### src/rtl/mf_unit_pipe.sv
// mf_unit_pipe: two-stage valid/ready pipeline applying a mode-selected bitwise function to x/y
//   ports: clk, rst (sync, active-high); in_valid/in_ready with x, y, mode, acc_clr;
//          out_valid/out_ready with out_f and out_zero (out_f == 0)
module mf_unit_pipe #(
   parameter int WIDTH = 8
) (
   input  logic             clk,
   input  logic             rst,
   input  logic             in_valid,
   output logic             in_ready,
   input  logic [WIDTH-1:0] x,
   input  logic [WIDTH-1:0] y,
   input  logic [2:0]       mode,
   input  logic             acc_clr,
   output logic             out_valid,
   input  logic             out_ready,
   output logic [WIDTH-1:0] out_f,
   output logic             out_zero
);
   logic             s1_valid_q, s1_valid_d;
   logic [WIDTH-1:0] s1_x_q, s1_x_d, s1_y_q, s1_y_d;
   logic [2:0]       s1_mode_q, s1_mode_d;
   logic             s1_clr_q, s1_clr_d;
   logic             out_valid_q, out_valid_d;
   logic [WIDTH-1:0] out_f_q, out_f_d;
   logic             out_zero_q, out_zero_d;
   logic [WIDTH-1:0] acc_q, acc_d;
   logic             xfer, accept;
   logic [WIDTH-1:0] base, res;
   always_comb begin
      xfer     = s1_valid_q && (!out_valid_q || out_ready);
      in_ready = !rst && (!s1_valid_q || xfer);
      accept   = in_valid && in_ready;
      // a clear applies to the accumulator whatever the mode of its transaction
      base     = s1_clr_q ? '0 : acc_q;
      case (s1_mode_q)
         3'b000:  res = s1_x_q;
         3'b001:  res = s1_y_q;
         3'b010:  res = s1_y_q;
         3'b011:  res = ~s1_x_q;
         3'b100:  res = s1_x_q & s1_y_q;
         3'b101:  res = s1_x_q | s1_y_q;
         3'b110:  res = s1_x_q ^ s1_y_q;
         default: res = base ^ s1_x_q;
      endcase
      s1_valid_d  = accept ? 1'b1 : (xfer ? 1'b0 : s1_valid_q);
      s1_x_d      = accept ? x : s1_x_q;
      s1_y_d      = accept ? y : s1_y_q;
      s1_mode_d   = accept ? mode : s1_mode_q;
      s1_clr_d    = accept ? acc_clr : s1_clr_q;
      out_valid_d = xfer ? 1'b1 : (out_ready ? 1'b0 : out_valid_q);
      out_f_d     = xfer ? res : out_f_q;
      out_zero_d  = xfer ? ~|res : out_zero_q;
      acc_d       = xfer ? ((s1_mode_q == 3'b111) ? res : base) : acc_q;
   end
   always_ff @(posedge clk) begin
      if (rst) begin
         s1_valid_q  <= 1'b0;
         s1_x_q      <= '0;
         s1_y_q      <= '0;
         s1_mode_q   <= '0;
         s1_clr_q    <= 1'b0;
         out_valid_q <= 1'b0;
         out_f_q     <= '0;
         out_zero_q  <= 1'b0;
         acc_q       <= '0;
      end else begin
         s1_valid_q  <= s1_valid_d;
         s1_x_q      <= s1_x_d;
         s1_y_q      <= s1_y_d;
         s1_mode_q   <= s1_mode_d;
         s1_clr_q    <= s1_clr_d;
         out_valid_q <= out_valid_d;
         out_f_q     <= out_f_d;
         out_zero_q  <= out_zero_d;
         acc_q       <= acc_d;
      end
   end
   assign out_valid = out_valid_q;
   assign out_f     = out_f_q;
   assign out_zero  = out_zero_q;
endmodule

### config.mk
export PLATFORM = ihp-sg13g2
export DESIGN_NAME = mf_unit_pipe
export DESIGN_NICKNAME = d
export VERILOG_FILES = /design/src/rtl/mf_unit_pipe.sv
export SDC_FILE = /design/constraint.sdc
export NUM_CORES = 1
export LEC_CHECK = 0
export ABC_CLOCK_PERIOD_IN_PS = 1290
export BUFFER_PORTS_ARGS = -buffer_cell sg13g2_buf_2
export CAP_MARGIN = 20
export CORE_MARGIN = 20
export CORE_UTILIZATION = 35
export CTS_BUF_LIST = sg13g2_buf_8
export CTS_CLUSTER_SIZE = 5
export DETAILED_ROUTE_END_ITERATION = 7
export GPL_TIMING_DRIVEN = 0
export MAX_ROUTING_LAYER = Metal4
export SYNTH_ARGS = -nofsm -noshare
export SYNTH_HDL_FRONTEND = slang
export SYNTH_SLANG_ARGS = --single-unit
### constraint.sdc
create_clock -name clk -period 1.29 [get_ports clk]
set_clock_uncertainty 0.1 [all_clocks]
set_input_delay 0 -clock clk [delete_from_list [all_inputs] [get_ports clk]]
set_output_delay 0 -clock clk [all_outputs]
set_load 0.005 [all_outputs]
==> results of run 1 <==
-- synth_stat cells (all sizes together) --
cell | instances | area [sq um]
dfrbpq | 39 | 1911
nor2 | 38 | 275.8
a21oi | 24 | 217.7
nand2 | 22 | 166.9
mux2 | 20 | 362.9
o21ai | 19 | 172.4
buf | 18 | 230.4
nor2b | 17 | 154.2
a22oi | 13 | 141.0
inv | 12 | 68.95
and2 | 9 | 81.65
nand2b | 9 | 81.65
or2 | 8 | 74.39
a21o | 7 | 88.91
a221oi | 6 | 87.09
and3 | 6 | 76.20
nand3 | 3 | 27.22
nand3b | 3 | 38.10
or4 | 2 | 29.03
and4 | 1 | 14.52
nand4 | 1 | 10.89
nor4 | 1 | 10.89
tiehi | 1 | 7.258
-- flip-flops by register name, summed over array words and instances, names as in the netlist --
name	cells
s1_clr_q	1
s1_y_q	8
out_zero	1
acc_q	8
out_valid	1
s1_x_q	8
s1_valid_q	1
s1_mode_q	3
out_f	8
-- power by group --
part / internal [mW] / total [mW] / switching (mW)
registers: 1.72 / 1.76 / 0.0408
logic: 0.275 / 0.497 / 0.221
clock network: 0.514 / 0.849 / 0.334
-- cell usage in the layout, fill, tap and decap left out, types with 3 or more instances in the layout --
cell type,netlist,layout
buf_2,3,41
tiehi,1,39
dfrbpq_1,39,35
nor2_1,38,34
dlygate4sd3_1,0,23
a21oi_1,24,21
mux2_1,20,20
o21ai_1,19,19
buf_8,4,18
buf_1,7,17
nand2_1,20,16
nor2b_1,17,16
a22oi_1,13,13
inv_1,10,10
nand2b_1,9,9
a21o_1,7,7
or2_1,7,7
and2_1,9,7
nand2_2,2,6
and3_1,6,6
a221oi_1,6,6
buf_16,0,4
nor2_2,0,4
dfrbpq_2,0,4
inv_2,2,3
nand3_1,3,3
a21oi_2,0,3
nand3b_1,3,3
-- through the flow --
stage                     hold slack [ns]    util  instance area (sq um)  TNS [ns]
after floorplan                 -0.005464       -                   4605         0
after global placement            0.07862  0.4179                   4904   -0.1468
after detailed placement          0.08501  0.4272                   5013    -6.141
after CTS                         0.01020  0.4971                   5833  -0.09366
after global routing              0.03068  0.5068                   5948   -0.5554
final                             0.02548  0.5068                   5948   -0.1428
-- area by class of cell --
type,instances,share of cell area
plain buffers,16,0.04088
clock buffers,9,0.03569
clock inverters,1,0.0009152
inverters,12,0.01190
multi-input cells,209,0.3639
flip-flops and latches,39,0.3225
tie cells,39,0.04759
repair buffers,80,0.1766
-- layer usage --
| metal | vias to the layer above | GRT usage | wire, um |
|---|---|---|---|
| Metal1 | 1204 | - | - |
| Metal2 | 1010 | 0.1431 | 5281 |
| Metal3 | 46 | 0.09252 | 4224 |
| Metal4 | 0 | 0.001585 | 276 |
| Metal5 | - | - | 0 |
-- repair_timing --
item,4_1_cts,5_1_grt
setup endpoints to repair,33,33
hold buffers,23,0
setup buffers,7,2
pin swaps,11,18
hold endpoints to repair,22,0
gates resized for setup,39,15
-- worst max-delay path: stages (launching register included) --
cell and delay, ns:
dfrbpq_2 0.21, buf_8 0.09, buf_16 0.07, buf_16 0.07, buf_16 0.06, nand3_1 0.08
a21oi_1 0.10, o21ai_1 0.11, a22oi_1 0.13, nand4_1 0.12, o21ai_1 0.12
-- path summary, 6_finish.rpt --
kind / endpoint / slack (ns) / depth (start not counted)
worst max register to register: out_zero$_SDFFE_PP0P_ / -0.09 / 10
worst max-delay path: out_zero$_SDFFE_PP0P_ / -0.09 / 10
worst min-delay path: out_f[7]$_SDFFE_PP0P_ / 0.03 / 3
worst min register to register: out_f[3]$_SDFFE_PP0P_ / 0.20 / 2
-- kinds of logic after synthesis --
kind of cell	Yosys count	synth area share
buf+inv	30	0.06916
compound gates	69	0.1634
other cells	1	0.001677
flops	39	0.4414
simple gates	120	0.2406
mux	20	0.08383
==> run_summary.xml, run 1 <==
<?xml version="1.0" encoding="UTF-8"?>
<metrics>
  <group name="placement">
    <metric name="estimated_wirelength_of_the_detail_placed_design" unit="um">7433</metric>
    <metric name="dp_cells" unit="">365</metric>
    <metric name="place_worst_setup_slack" unit="ns">-0.4101</metric>
    <metric name="place.gp.congestion" unit="">0.5866</metric>
    <metric name="port-buffer-count" unit="">33</metric>
  </group>
  <group name="outcome">
    <metric name="outcome" unit="">finished with violations</metric>
    <metric name="violated_checks" unit="">setup timing</metric>
  </group>
  <group name="worst_setup_path">
    <metric name="worst_r2r_startpoint" unit="">s1_mode_q[1]$_SDFFE_PP0P_</metric>
    <metric name="critPathLaunchType" unit="">flip-flop</metric>
    <metric name="worst-endpoint-arrival" unit="ns">1.32</metric>
    <metric name="worst-path-max-fanout" unit="">8</metric>
    <metric name="endpoint_kind" unit="">flip-flop</metric>
    <metric name="cp_data_required_time" unit="ns">1.23</metric>
    <metric name="worstSetupPathType" unit="">reg -&gt; reg</metric>
    <metric name="worst_setup_path_startpoint" unit="">s1_mode_q[1]$_SDFFE_PP0P_</metric>
  </group>
  <group name="detailed_routing">
    <metric name="routedWlPerCell" unit="um">24.16</metric>
    <metric name="post-route-drc-count" unit="">0</metric>
    <metric name="via_count" unit="">2260</metric>
    <metric name="first_iter_violations" unit="">93</metric>
    <metric name="drt_pre_antenna_iters" unit="">4</metric>
    <metric name="postRouteAntennaNets" unit="">0</metric>
    <metric name="drt-total-wl" unit="um">9783</metric>
    <metric name="routed_via_density" unit="">5.580</metric>
  </group>
  <group name="layout">
    <metric name="post_route_cells_drive_above_1_share" unit="">0.2198</metric>
    <metric name="fill_cell_instance_count_of_the_final_layout" unit="">694</metric>
    <metric name="area.sequential" unit="sq um">1918</metric>
    <metric name="antennaDiodeCount" unit="">0</metric>
    <metric name="final_nets" unit="">430</metric>
    <metric name="area_growth" unit="%">37.38</metric>
    <metric name="layout.cells.non_filler" unit="">405</metric>
    <metric name="multi_input_area" unit="sq um">2165</metric>
  </group>
  <group name="floorplan">
    <metric name="die_width" unit="um">151.2</metric>
    <metric name="die_y" unit="um">151.2</metric>
    <metric name="fp.dieArea" unit="sq um">22870</metric>
    <metric name="io_pins" unit="">35</metric>
    <metric name="initial_core_util" unit="">0.3689</metric>
    <metric name="design.core.area" unit="sq um">11740</metric>
    <metric name="placement_rows" unit="">28</metric>
    <metric name="tap_cells" unit="">0</metric>
  </group>
  <group name="logic_synthesis">
    <metric name="ys_seq_area_frac" unit="">0.4414</metric>
    <metric name="ys.warnings.count" unit="">1</metric>
    <metric name="synth_area" unit="sq um">4329</metric>
    <metric name="synth.ff_latch_count" unit="">39</metric>
    <metric name="post_synth.cell_area_avg" unit="sq um">15.52</metric>
    <metric name="syn-instance-count" unit="">279</metric>
    <metric name="synth.lib_cells_used.distinct" unit="">29</metric>
  </group>
  <group name="global_route">
    <metric name="grt_antenna_before_repair" unit="">0</metric>
    <metric name="grt_first_pass_wirelength" unit="um">14980</metric>
    <metric name="grt_pass1_vias" unit="">2335</metric>
    <metric name="grt_remaining_overflow" unit="">0</metric>
    <metric name="grt_usage" unit="">0.08036</metric>
    <metric name="grt_start_max_net_pins" unit="">9</metric>
  </group>
  <group name="pwr">
    <metric name="irDropWorstVdd" unit="uV">7696</metric>
    <metric name="power.static_leakage" unit="nW">400.1</metric>
    <metric name="finalPower" unit="mW">3.101</metric>
    <metric name="power_density" unit="nW/um^2">521.4</metric>
  </group>
  <group name="clock_tree">
    <metric name="cts_max_level" unit="">3</metric>
    <metric name="cts_tree" unit="">built</metric>
    <metric name="cts_root_buf" unit="">buf_8</metric>
    <metric name="clk_transition_reported_paths" unit="ns">0.03</metric>
    <metric name="cts.path.max_buffers" unit="">2</metric>
    <metric name="clkSinkCount" unit="">39</metric>
    <metric name="clock_latency" unit="ns">0.17</metric>
    <metric name="inserted_clock_buffers" unit="">9</metric>
  </group>
  <group name="sta">
    <metric name="post-route-worst-setup-slack" unit="ns">-0.09286</metric>
    <metric name="achievable-frequency" unit="GHz">0.7231</metric>
    <metric name="worst-slew-pin-transition" unit="ns">0.2425</metric>
    <metric name="grt_setup_unrepaired" unit="">true</metric>
    <metric name="hold_viol_final" unit="">0</metric>
    <metric name="final-setup-viol-count" unit="">3</metric>
    <metric name="pins_over_their_fanout_limit" unit="">0</metric>
    <metric name="maxSlewHeadroom" unit="">0.9033</metric>
    <metric name="slew_viol_final" unit="">0</metric>
    <metric name="finalWorstPathRequiredPeriod" unit="ns">1.383</metric>
    <metric name="timing.final.crit_share" unit="">1.072</metric>
  </group>
  <group name="worst_hold_path">
    <metric name="min-delay-start" unit="">rst</metric>
    <metric name="worst_hold_path_type" unit="">in -&gt; reg</metric>
  </group>
  <group name="flow_run">
    <metric name="timing.max_cap.violations" unit="">0</metric>
  </group>
</metrics>
(Power assumes the default switching activity.)
==> run 2, diff against run 1 <==
Settings changed: CORE_UTILIZATION 35 to 25.
==> run_summary.xml, run 2 (synthesis gave the netlist of run 1 again) <==
<?xml version="1.0" encoding="UTF-8"?>
<metrics>
  <group name="clock_tree">
    <metric name="clk_transition_reported_paths" unit="ns">0.03</metric>
    <metric name="cts_root_buf" unit="">buf_8</metric>
    <metric name="cts.path.max_buffers" unit="">2</metric>
    <metric name="inserted_clock_buffers" unit="">9</metric>
    <metric name="clkSinkCount" unit="">39</metric>
    <metric name="cts_max_level" unit="">3</metric>
    <metric name="clock_latency" unit="ns">0.17</metric>
    <metric name="cts_tree" unit="">built</metric>
  </group>
  <group name="outcome">
    <metric name="outcome" unit="">finished with violations</metric>
    <metric name="violated_checks" unit="">setup timing</metric>
  </group>
  <group name="detailed_routing">
    <metric name="first_iter_violations" unit="">82</metric>
    <metric name="metal3WireLength" unit="um">4043</metric>
    <metric name="post-route-drc-count" unit="">0</metric>
    <metric name="routed-wl-metal4" unit="um">606</metric>
    <metric name="drt_pre_antenna_iters" unit="">4</metric>
    <metric name="routed_via_density" unit="">5.652</metric>
    <metric name="via_count" unit="">2340</metric>
    <metric name="drt-total-wl" unit="um">10070</metric>
    <metric name="postRouteAntennaNets" unit="">0</metric>
    <metric name="wl_metal2" unit="um">5415</metric>
    <metric name="top_layer_used" unit="">Metal4</metric>
    <metric name="routedWlPerCell" unit="um">24.31</metric>
  </group>
  <group name="global_route">
    <metric name="grt_antenna_before_repair" unit="">0</metric>
    <metric name="grt_remaining_overflow" unit="">0</metric>
    <metric name="grt_first_pass_wirelength" unit="um">15000</metric>
    <metric name="grt_pass1_vias" unit="">2366</metric>
    <metric name="grt_start_max_net_pins" unit="">9</metric>
    <metric name="grt_usage" unit="">0.06391</metric>
  </group>
  <group name="pwr">
    <metric name="power_frac_seq" unit="">0.559</metric>
    <metric name="comb_power_share" unit="">0.173</metric>
    <metric name="p_int" unit="mW">2.535</metric>
    <metric name="clockPowerShare" unit="">0.269</metric>
    <metric name="power_density" unit="nW/um^2">512.8</metric>
    <metric name="power.static_leakage" unit="nW">709.6</metric>
    <metric name="irDropWorstVdd" unit="uV">3913</metric>
    <metric name="switching_portion_of_total_power" unit="">0.1923</metric>
    <metric name="power.net_switching" unit="mW">0.6037</metric>
  </group>
  <group name="sta">
    <metric name="holdWs" unit="ns">0.03665</metric>
    <metric name="pins_over_their_fanout_limit" unit="">0</metric>
    <metric name="slew_viol_final" unit="">0</metric>
    <metric name="maxSlewHeadroom" unit="">0.9200</metric>
    <metric name="achievable-frequency" unit="GHz">0.7262</metric>
    <metric name="post-route-worst-setup-slack" unit="ns">-0.08701</metric>
    <metric name="hold_viol_final" unit="">0</metric>
    <metric name="grt_setup_unrepaired" unit="">true</metric>
    <metric name="timing.final.crit_share" unit="">1.067</metric>
    <metric name="worst-slew-pin-transition" unit="ns">0.2005</metric>
    <metric name="final-setup-viol-count" unit="">6</metric>
    <metric name="tns" unit="ns">-0.2393</metric>
    <metric name="finalWorstPathRequiredPeriod" unit="ns">1.377</metric>
  </group>
  <group name="worst_setup_path">
    <metric name="cp_data_required_time" unit="ns">1.23</metric>
    <metric name="worstSetupPathType" unit="">reg -&gt; reg</metric>
    <metric name="worst-endpoint-arrival" unit="ns">1.32</metric>
    <metric name="worst-path-max-fanout" unit="">8</metric>
    <metric name="critPathLaunchType" unit="">flip-flop</metric>
    <metric name="endpoint_kind" unit="">flip-flop</metric>
  </group>
  <group name="floorplan">
    <metric name="io_pins" unit="">35</metric>
    <metric name="tap_cells" unit="">0</metric>
    <metric name="die_y" unit="um">171.6</metric>
    <metric name="die_width" unit="um">171.6</metric>
    <metric name="design.core.area" unit="sq um">16840</metric>
    <metric name="placement_rows" unit="">34</metric>
    <metric name="initial_core_util" unit="">0.2571</metric>
    <metric name="fp.dieArea" unit="sq um">29440</metric>
  </group>
  <group name="layout">
    <metric name="layout_commonest_cell" unit="">buf_2</metric>
    <metric name="finalCoreUtilization" unit="">0.3635</metric>
    <metric name="antennaDiodeCount" unit="">0</metric>
    <metric name="layout_common_cells" unit="">buf_2, tiehi, dfrbpq_1, nor2_1, dlygate4sd3_1</metric>
    <metric name="area_growth" unit="%">41.41</metric>
    <metric name="final_nets" unit="">439</metric>
    <metric name="layout.cells.non_filler" unit="">414</metric>
    <metric name="post_route_cells_drive_above_1_share" unit="">0.2319</metric>
  </group>
  <group name="placement">
    <metric name="place.gp.congestion" unit="">0.5871</metric>
    <metric name="dp_cells" unit="">365</metric>
    <metric name="port-buffer-count" unit="">33</metric>
    <metric name="place_worst_setup_slack" unit="ns">-0.4102</metric>
    <metric name="estimated_wirelength_of_the_detail_placed_design" unit="um">7446</metric>
  </group>
  <group name="flow_run">
    <metric name="timing.max_cap.violations" unit="">0</metric>
  </group>
  <group name="worst_hold_path">
    <metric name="worst_hold_path_type" unit="">in -&gt; reg</metric>
  </group>
</metrics>
==> run 2: final timing paths <==
check / startpoint / to / slack (ns) / cells after the start
max: s1_mode_q[1]$_SDFFE_PP0P_ / out_f[1]$_SDFFE_PP0P_ / -0.09 / 11
min: rst / out_f[7]$_SDFFE_PP0P_ / 0.04 / 3
max reg2reg: s1_mode_q[1]$_SDFFE_PP0P_ / out_f[1]$_SDFFE_PP0P_ / -0.09 / 11
min reg2reg: out_f[2]$_SDFFE_PP0P_ / out_f[2]$_SDFFE_PP0P_ / 0.19 / 2
==> run 2: timing repair <==
action	CTS	global route
hold endpoints to repair	22	0
pin swaps	12	20
setup endpoints to repair	33	33
setup buffers	8	9
gates resized for setup	30	32
hold buffers	23	0
==> run 2: metrics by stage <==
stage | power (mW) | area [sq um]
finish | 3.140 | 6122
detailed placement | 2.140 | 5013
floorplan | 2.016 | 4605
global placement | 2.115 | 4904
CTS | 3.091 | 5813
global route | 3.258 | 6122
==> run 2: power by group through the flow <==
stage	Sequential (mW)	Clock [mW]	Combinational (mW)
after floorplan	1.75	0	0.263
after global placement	1.76	0	0.355
after detailed placement	1.76	0	0.378
after CTS	1.75	0.867	0.473
after global routing	1.76	0.912	0.585
final	1.75	0.843	0.542
==> run 2: cell type report <==
cell class                      instances  area [sq um]
Buffer                                 17         288.5
Tie cell                               39         283.0
Fill cell                            1090         10720
Clock inverter                          1         5.443
Timing Repair Buffer                   88          1156
Sequential cell                        39          1918
Inverter                               12         72.58
Multi-Input combinational cell        209          2186
Clock buffer                            9         212.3
==> run 2: worst max-delay path, stage by stage, from the launching register on <==
cell	delay (ns)
dfrbpq_2	0.20
buf_8	0.09
buf_16	0.08
buf_1	0.07
and3_1	0.08
o21ai_1	0.08
o21ai_1	0.06
a221oi_1	0.14
buf_2	0.14
buf_1	0.09
nand2_2	0.06
a21oi_2	0.08
==> run 2: metal layers <==
layer   vias to the layer above  track usage
Metal1                     1225            -
Metal5                        -            -
Metal3                       78      0.06958
Metal4                        0    0.0007839
Metal2                     1037       0.1196
==> run 3, diff against run 2 <==
Settings changed: ABC_CLOCK_PERIOD_IN_PS 1290 to 1750.
Clock period 1.29 ns to 1.75 ns, I/O delays scaled along.
==> run_summary.xml, run 3 (synthesis gave the netlist of run 1 again) <==
<?xml version="1.0" encoding="UTF-8"?>
<metrics>
  <group name="detailed_routing">
    <metric name="postRouteAntennaNets" unit="">0</metric>
    <metric name="wl_metal2" unit="um">5207</metric>
    <metric name="first_iter_violations" unit="">74</metric>
    <metric name="drt_pre_antenna_iters" unit="">4</metric>
    <metric name="drt-total-wl" unit="um">9450</metric>
    <metric name="metal3WireLength" unit="um">3921</metric>
    <metric name="post-route-drc-count" unit="">0</metric>
    <metric name="routed_via_density" unit="">5.636</metric>
    <metric name="via_count" unit="">2243</metric>
    <metric name="routed-wl-metal4" unit="um">322</metric>
    <metric name="routedWlPerCell" unit="um">23.74</metric>
  </group>
  <group name="pwr">
    <metric name="power.net_switching" unit="mW">0.4208</metric>
    <metric name="power_density" unit="nW/um^2">396.4</metric>
    <metric name="power.static_leakage" unit="nW">725.3</metric>
    <metric name="power_frac_seq" unit="">0.580</metric>
    <metric name="clockPowerShare" unit="">0.280</metric>
    <metric name="comb_power_share" unit="">0.141</metric>
    <metric name="irDropWorstVdd" unit="uV">4633</metric>
    <metric name="switching_portion_of_total_power" unit="">0.1892</metric>
    <metric name="p_int" unit="mW">1.803</metric>
  </group>
  <group name="layout">
    <metric name="finished_layout_cell_area" unit="sq um">5612</metric>
    <metric name="area_growth" unit="%">29.63</metric>
    <metric name="antennaDiodeCount" unit="">0</metric>
    <metric name="fill_cell_instance_count_of_the_final_layout" unit="">1130</metric>
    <metric name="layout_common_cells" unit="">buf_2, dfrbpq_1, tiehi, nor2_1, a21oi_1</metric>
    <metric name="area.sequential" unit="sq um">1911</metric>
    <metric name="post_route_cells_drive_above_1_share" unit="">0.1533</metric>
    <metric name="multi_input_area" unit="sq um">2112</metric>
    <metric name="final_nets" unit="">423</metric>
  </group>
  <group name="worst_hold_path">
    <metric name="min-delay-start" unit="">rst</metric>
    <metric name="min_delay_path_depth" unit="">3</metric>
    <metric name="worst_hold_path_type" unit="">in -&gt; reg</metric>
    <metric name="hold-path-endpoint" unit="">out_f[7]$_SDFFE_PP0P_</metric>
  </group>
  <group name="sta">
    <metric name="finalWorstPathRequiredPeriod" unit="ns">1.609</metric>
    <metric name="hold_viol_final" unit="">0</metric>
    <metric name="slew_viol_final" unit="">0</metric>
    <metric name="worst-slew-pin-transition" unit="ns">0.3337</metric>
    <metric name="grt_setup_unrepaired" unit="">false</metric>
    <metric name="maxSlewHeadroom" unit="">0.8669</metric>
    <metric name="timing.final.crit_share" unit="">0.9195</metric>
    <metric name="final-setup-viol-count" unit="">0</metric>
    <metric name="tns" unit="ns">0</metric>
    <metric name="pins_over_their_fanout_limit" unit="">0</metric>
    <metric name="achievable-frequency" unit="GHz">0.6215</metric>
  </group>
  <group name="global_route">
    <metric name="grt_usage" unit="">0.06263</metric>
    <metric name="grt_remaining_overflow" unit="">0</metric>
    <metric name="grt_antenna_before_repair" unit="">0</metric>
    <metric name="grt_start_max_net_pins" unit="">9</metric>
    <metric name="grt_first_pass_wirelength" unit="um">14750</metric>
    <metric name="grt_pass1_vias" unit="">2341</metric>
  </group>
  <group name="clock_tree">
    <metric name="cts_tree" unit="">built</metric>
    <metric name="clkSinkCount" unit="">39</metric>
    <metric name="cts.path.max_buffers" unit="">2</metric>
    <metric name="cts_root_buf" unit="">buf_8</metric>
    <metric name="clock_latency" unit="ns">0.17</metric>
    <metric name="cts_max_level" unit="">3</metric>
    <metric name="clk_transition_reported_paths" unit="ns">0.03</metric>
    <metric name="inserted_clock_buffers" unit="">9</metric>
  </group>
  <group name="floorplan">
    <metric name="io_pins" unit="">35</metric>
    <metric name="die_width" unit="um">171.6</metric>
    <metric name="design.core.area" unit="sq um">16840</metric>
    <metric name="die_y" unit="um">171.6</metric>
    <metric name="initial_core_util" unit="">0.2571</metric>
    <metric name="placement_rows" unit="">34</metric>
    <metric name="fp.dieArea" unit="sq um">29440</metric>
    <metric name="tap_cells" unit="">0</metric>
  </group>
  <group name="worst_setup_path">
    <metric name="regToRegEndpoint" unit="">out_zero$_SDFFE_PP0P_</metric>
    <metric name="reg2reg_slack" unit="ns">0.14</metric>
    <metric name="cp_data_required_time" unit="ns">1.70</metric>
    <metric name="worst_r2r_startpoint" unit="">s1_mode_q[2]$_SDFFE_PP0P_</metric>
    <metric name="worst-path-max-fanout" unit="">8</metric>
    <metric name="worstSetupPathType" unit="">reg -&gt; reg</metric>
    <metric name="worst-endpoint-arrival" unit="ns">1.56</metric>
    <metric name="critPathLaunchType" unit="">flip-flop</metric>
    <metric name="endpoint_kind" unit="">flip-flop</metric>
    <metric name="worstRegToRegCells" unit="">9</metric>
  </group>
  <group name="outcome">
    <metric name="outcome" unit="">finished clean</metric>
  </group>
  <group name="placement">
    <metric name="place.gp.congestion" unit="">0.5871</metric>
    <metric name="estimated_wirelength_of_the_detail_placed_design" unit="um">7446</metric>
    <metric name="detailed_place.area" unit="sq um">5013</metric>
    <metric name="port-buffer-count" unit="">33</metric>
  </group>
  <group name="flow_run">
    <metric name="timing.max_cap.violations" unit="">0</metric>
  </group>
</metrics>
## run 3: cell types whose count changed in the layout (fill, tap and decap cells not counted), moves of 5 or more
cell	change
a21oi_2	-5
a21oi_1	+5
nand2_1	+6
buf_8	-5
buf_16	-6
nand2_2	-6
## run 3: through the flow
| step | worst slack, ns | hold WS, ns | util | cells | total power [mW] |
|---|---|---|---|---|---|
| floorplan | 0.5944 | -0.005464 | - | 317 | 1.486 |
| global placement | 0.4012 | 0.07987 | 0.2912 | 350 | 1.559 |
| detailed placement | 0.04983 | 0.07763 | 0.2977 | 365 | 1.578 |
| CTS | 0.03176 | 0.02363 | 0.3329 | 398 | 2.239 |
| global route | 0.01483 | 0.05277 | 0.3332 | 398 | 2.308 |
| finish | 0.1409 | 0.03300 | 0.3332 | 398 | 2.224 |
## run 3: power groups by stage
stage | registers [mW] | clock network, mW | logic, mW
finish | 1.29 | 0.623 | 0.313
floorplan | 1.29 | 0 | 0.194
detailed placement | 1.30 | 0 | 0.278
global route | 1.29 | 0.672 | 0.342
global placement | 1.30 | 0 | 0.262
CTS | 1.29 | 0.639 | 0.311
## run 3: area by class of cell
cell class	instances	area share
Clock inverter	1	0.0009699
Buffer	18	0.04106
Inverter	12	0.01229
Tie cell	39	0.05044
Sequential cell	39	0.3404
Timing Repair Buffer	71	0.1406
Multi-Input combinational cell	209	0.3763
Clock buffer	9	0.03783
## run 3: worst max-delay path, stage by stage, from the launching register on
cell and delay [ns]:
dfrbpq_1 0.19, buf_4 0.10, buf_1 0.18, buf_4 0.16, buf_2 0.14, nand2_2 0.08
o21ai_1 0.10, a22oi_1 0.15, or4_1 0.22, o21ai_1 0.08
## run 3: metal layers
layer,share of wire,track usage,up-vias
Metal5,0,-,-
Metal4,0.034,0.0006272,0
Metal3,0.41,0.06898,51
Metal2,0.55,0.1163,999
Metal1,-,-,1193
## run 3: worst max path at each step
stage                               from                    end  slack [ns]  cells after the start
3_5_place_dp   s1_mode_q[1]$_SDFFE_PP0P_  out_zero$_SDFFE_PP0P_        0.05                     10
2_1_floorplan  s1_mode_q[0]$_SDFFE_PP0P_  out_zero$_SDFFE_PP0P_        0.59                      8
3_3_place_gp   s1_mode_q[1]$_SDFFE_PP0P_  out_zero$_SDFFE_PP0P_        0.40                      7
6_report       s1_mode_q[2]$_SDFFE_PP0P_  out_zero$_SDFFE_PP0P_        0.14                      9
4_1_cts        s1_mode_q[1]$_SDFFE_PP0P_  out_zero$_SDFFE_PP0P_        0.03                     10
5_1_grt        s1_mode_q[2]$_SDFFE_PP0P_  out_zero$_SDFFE_PP0P_        0.01                      9
## run 3: what timing repair did
action | 4_1_cts | 5_1_grt
setup buffers | 0 | 0
gates resized for setup | 0 | 3
hold endpoints to repair | 22 | 0
setup endpoints to repair | 0 | 5
hold buffers | 23 | 0
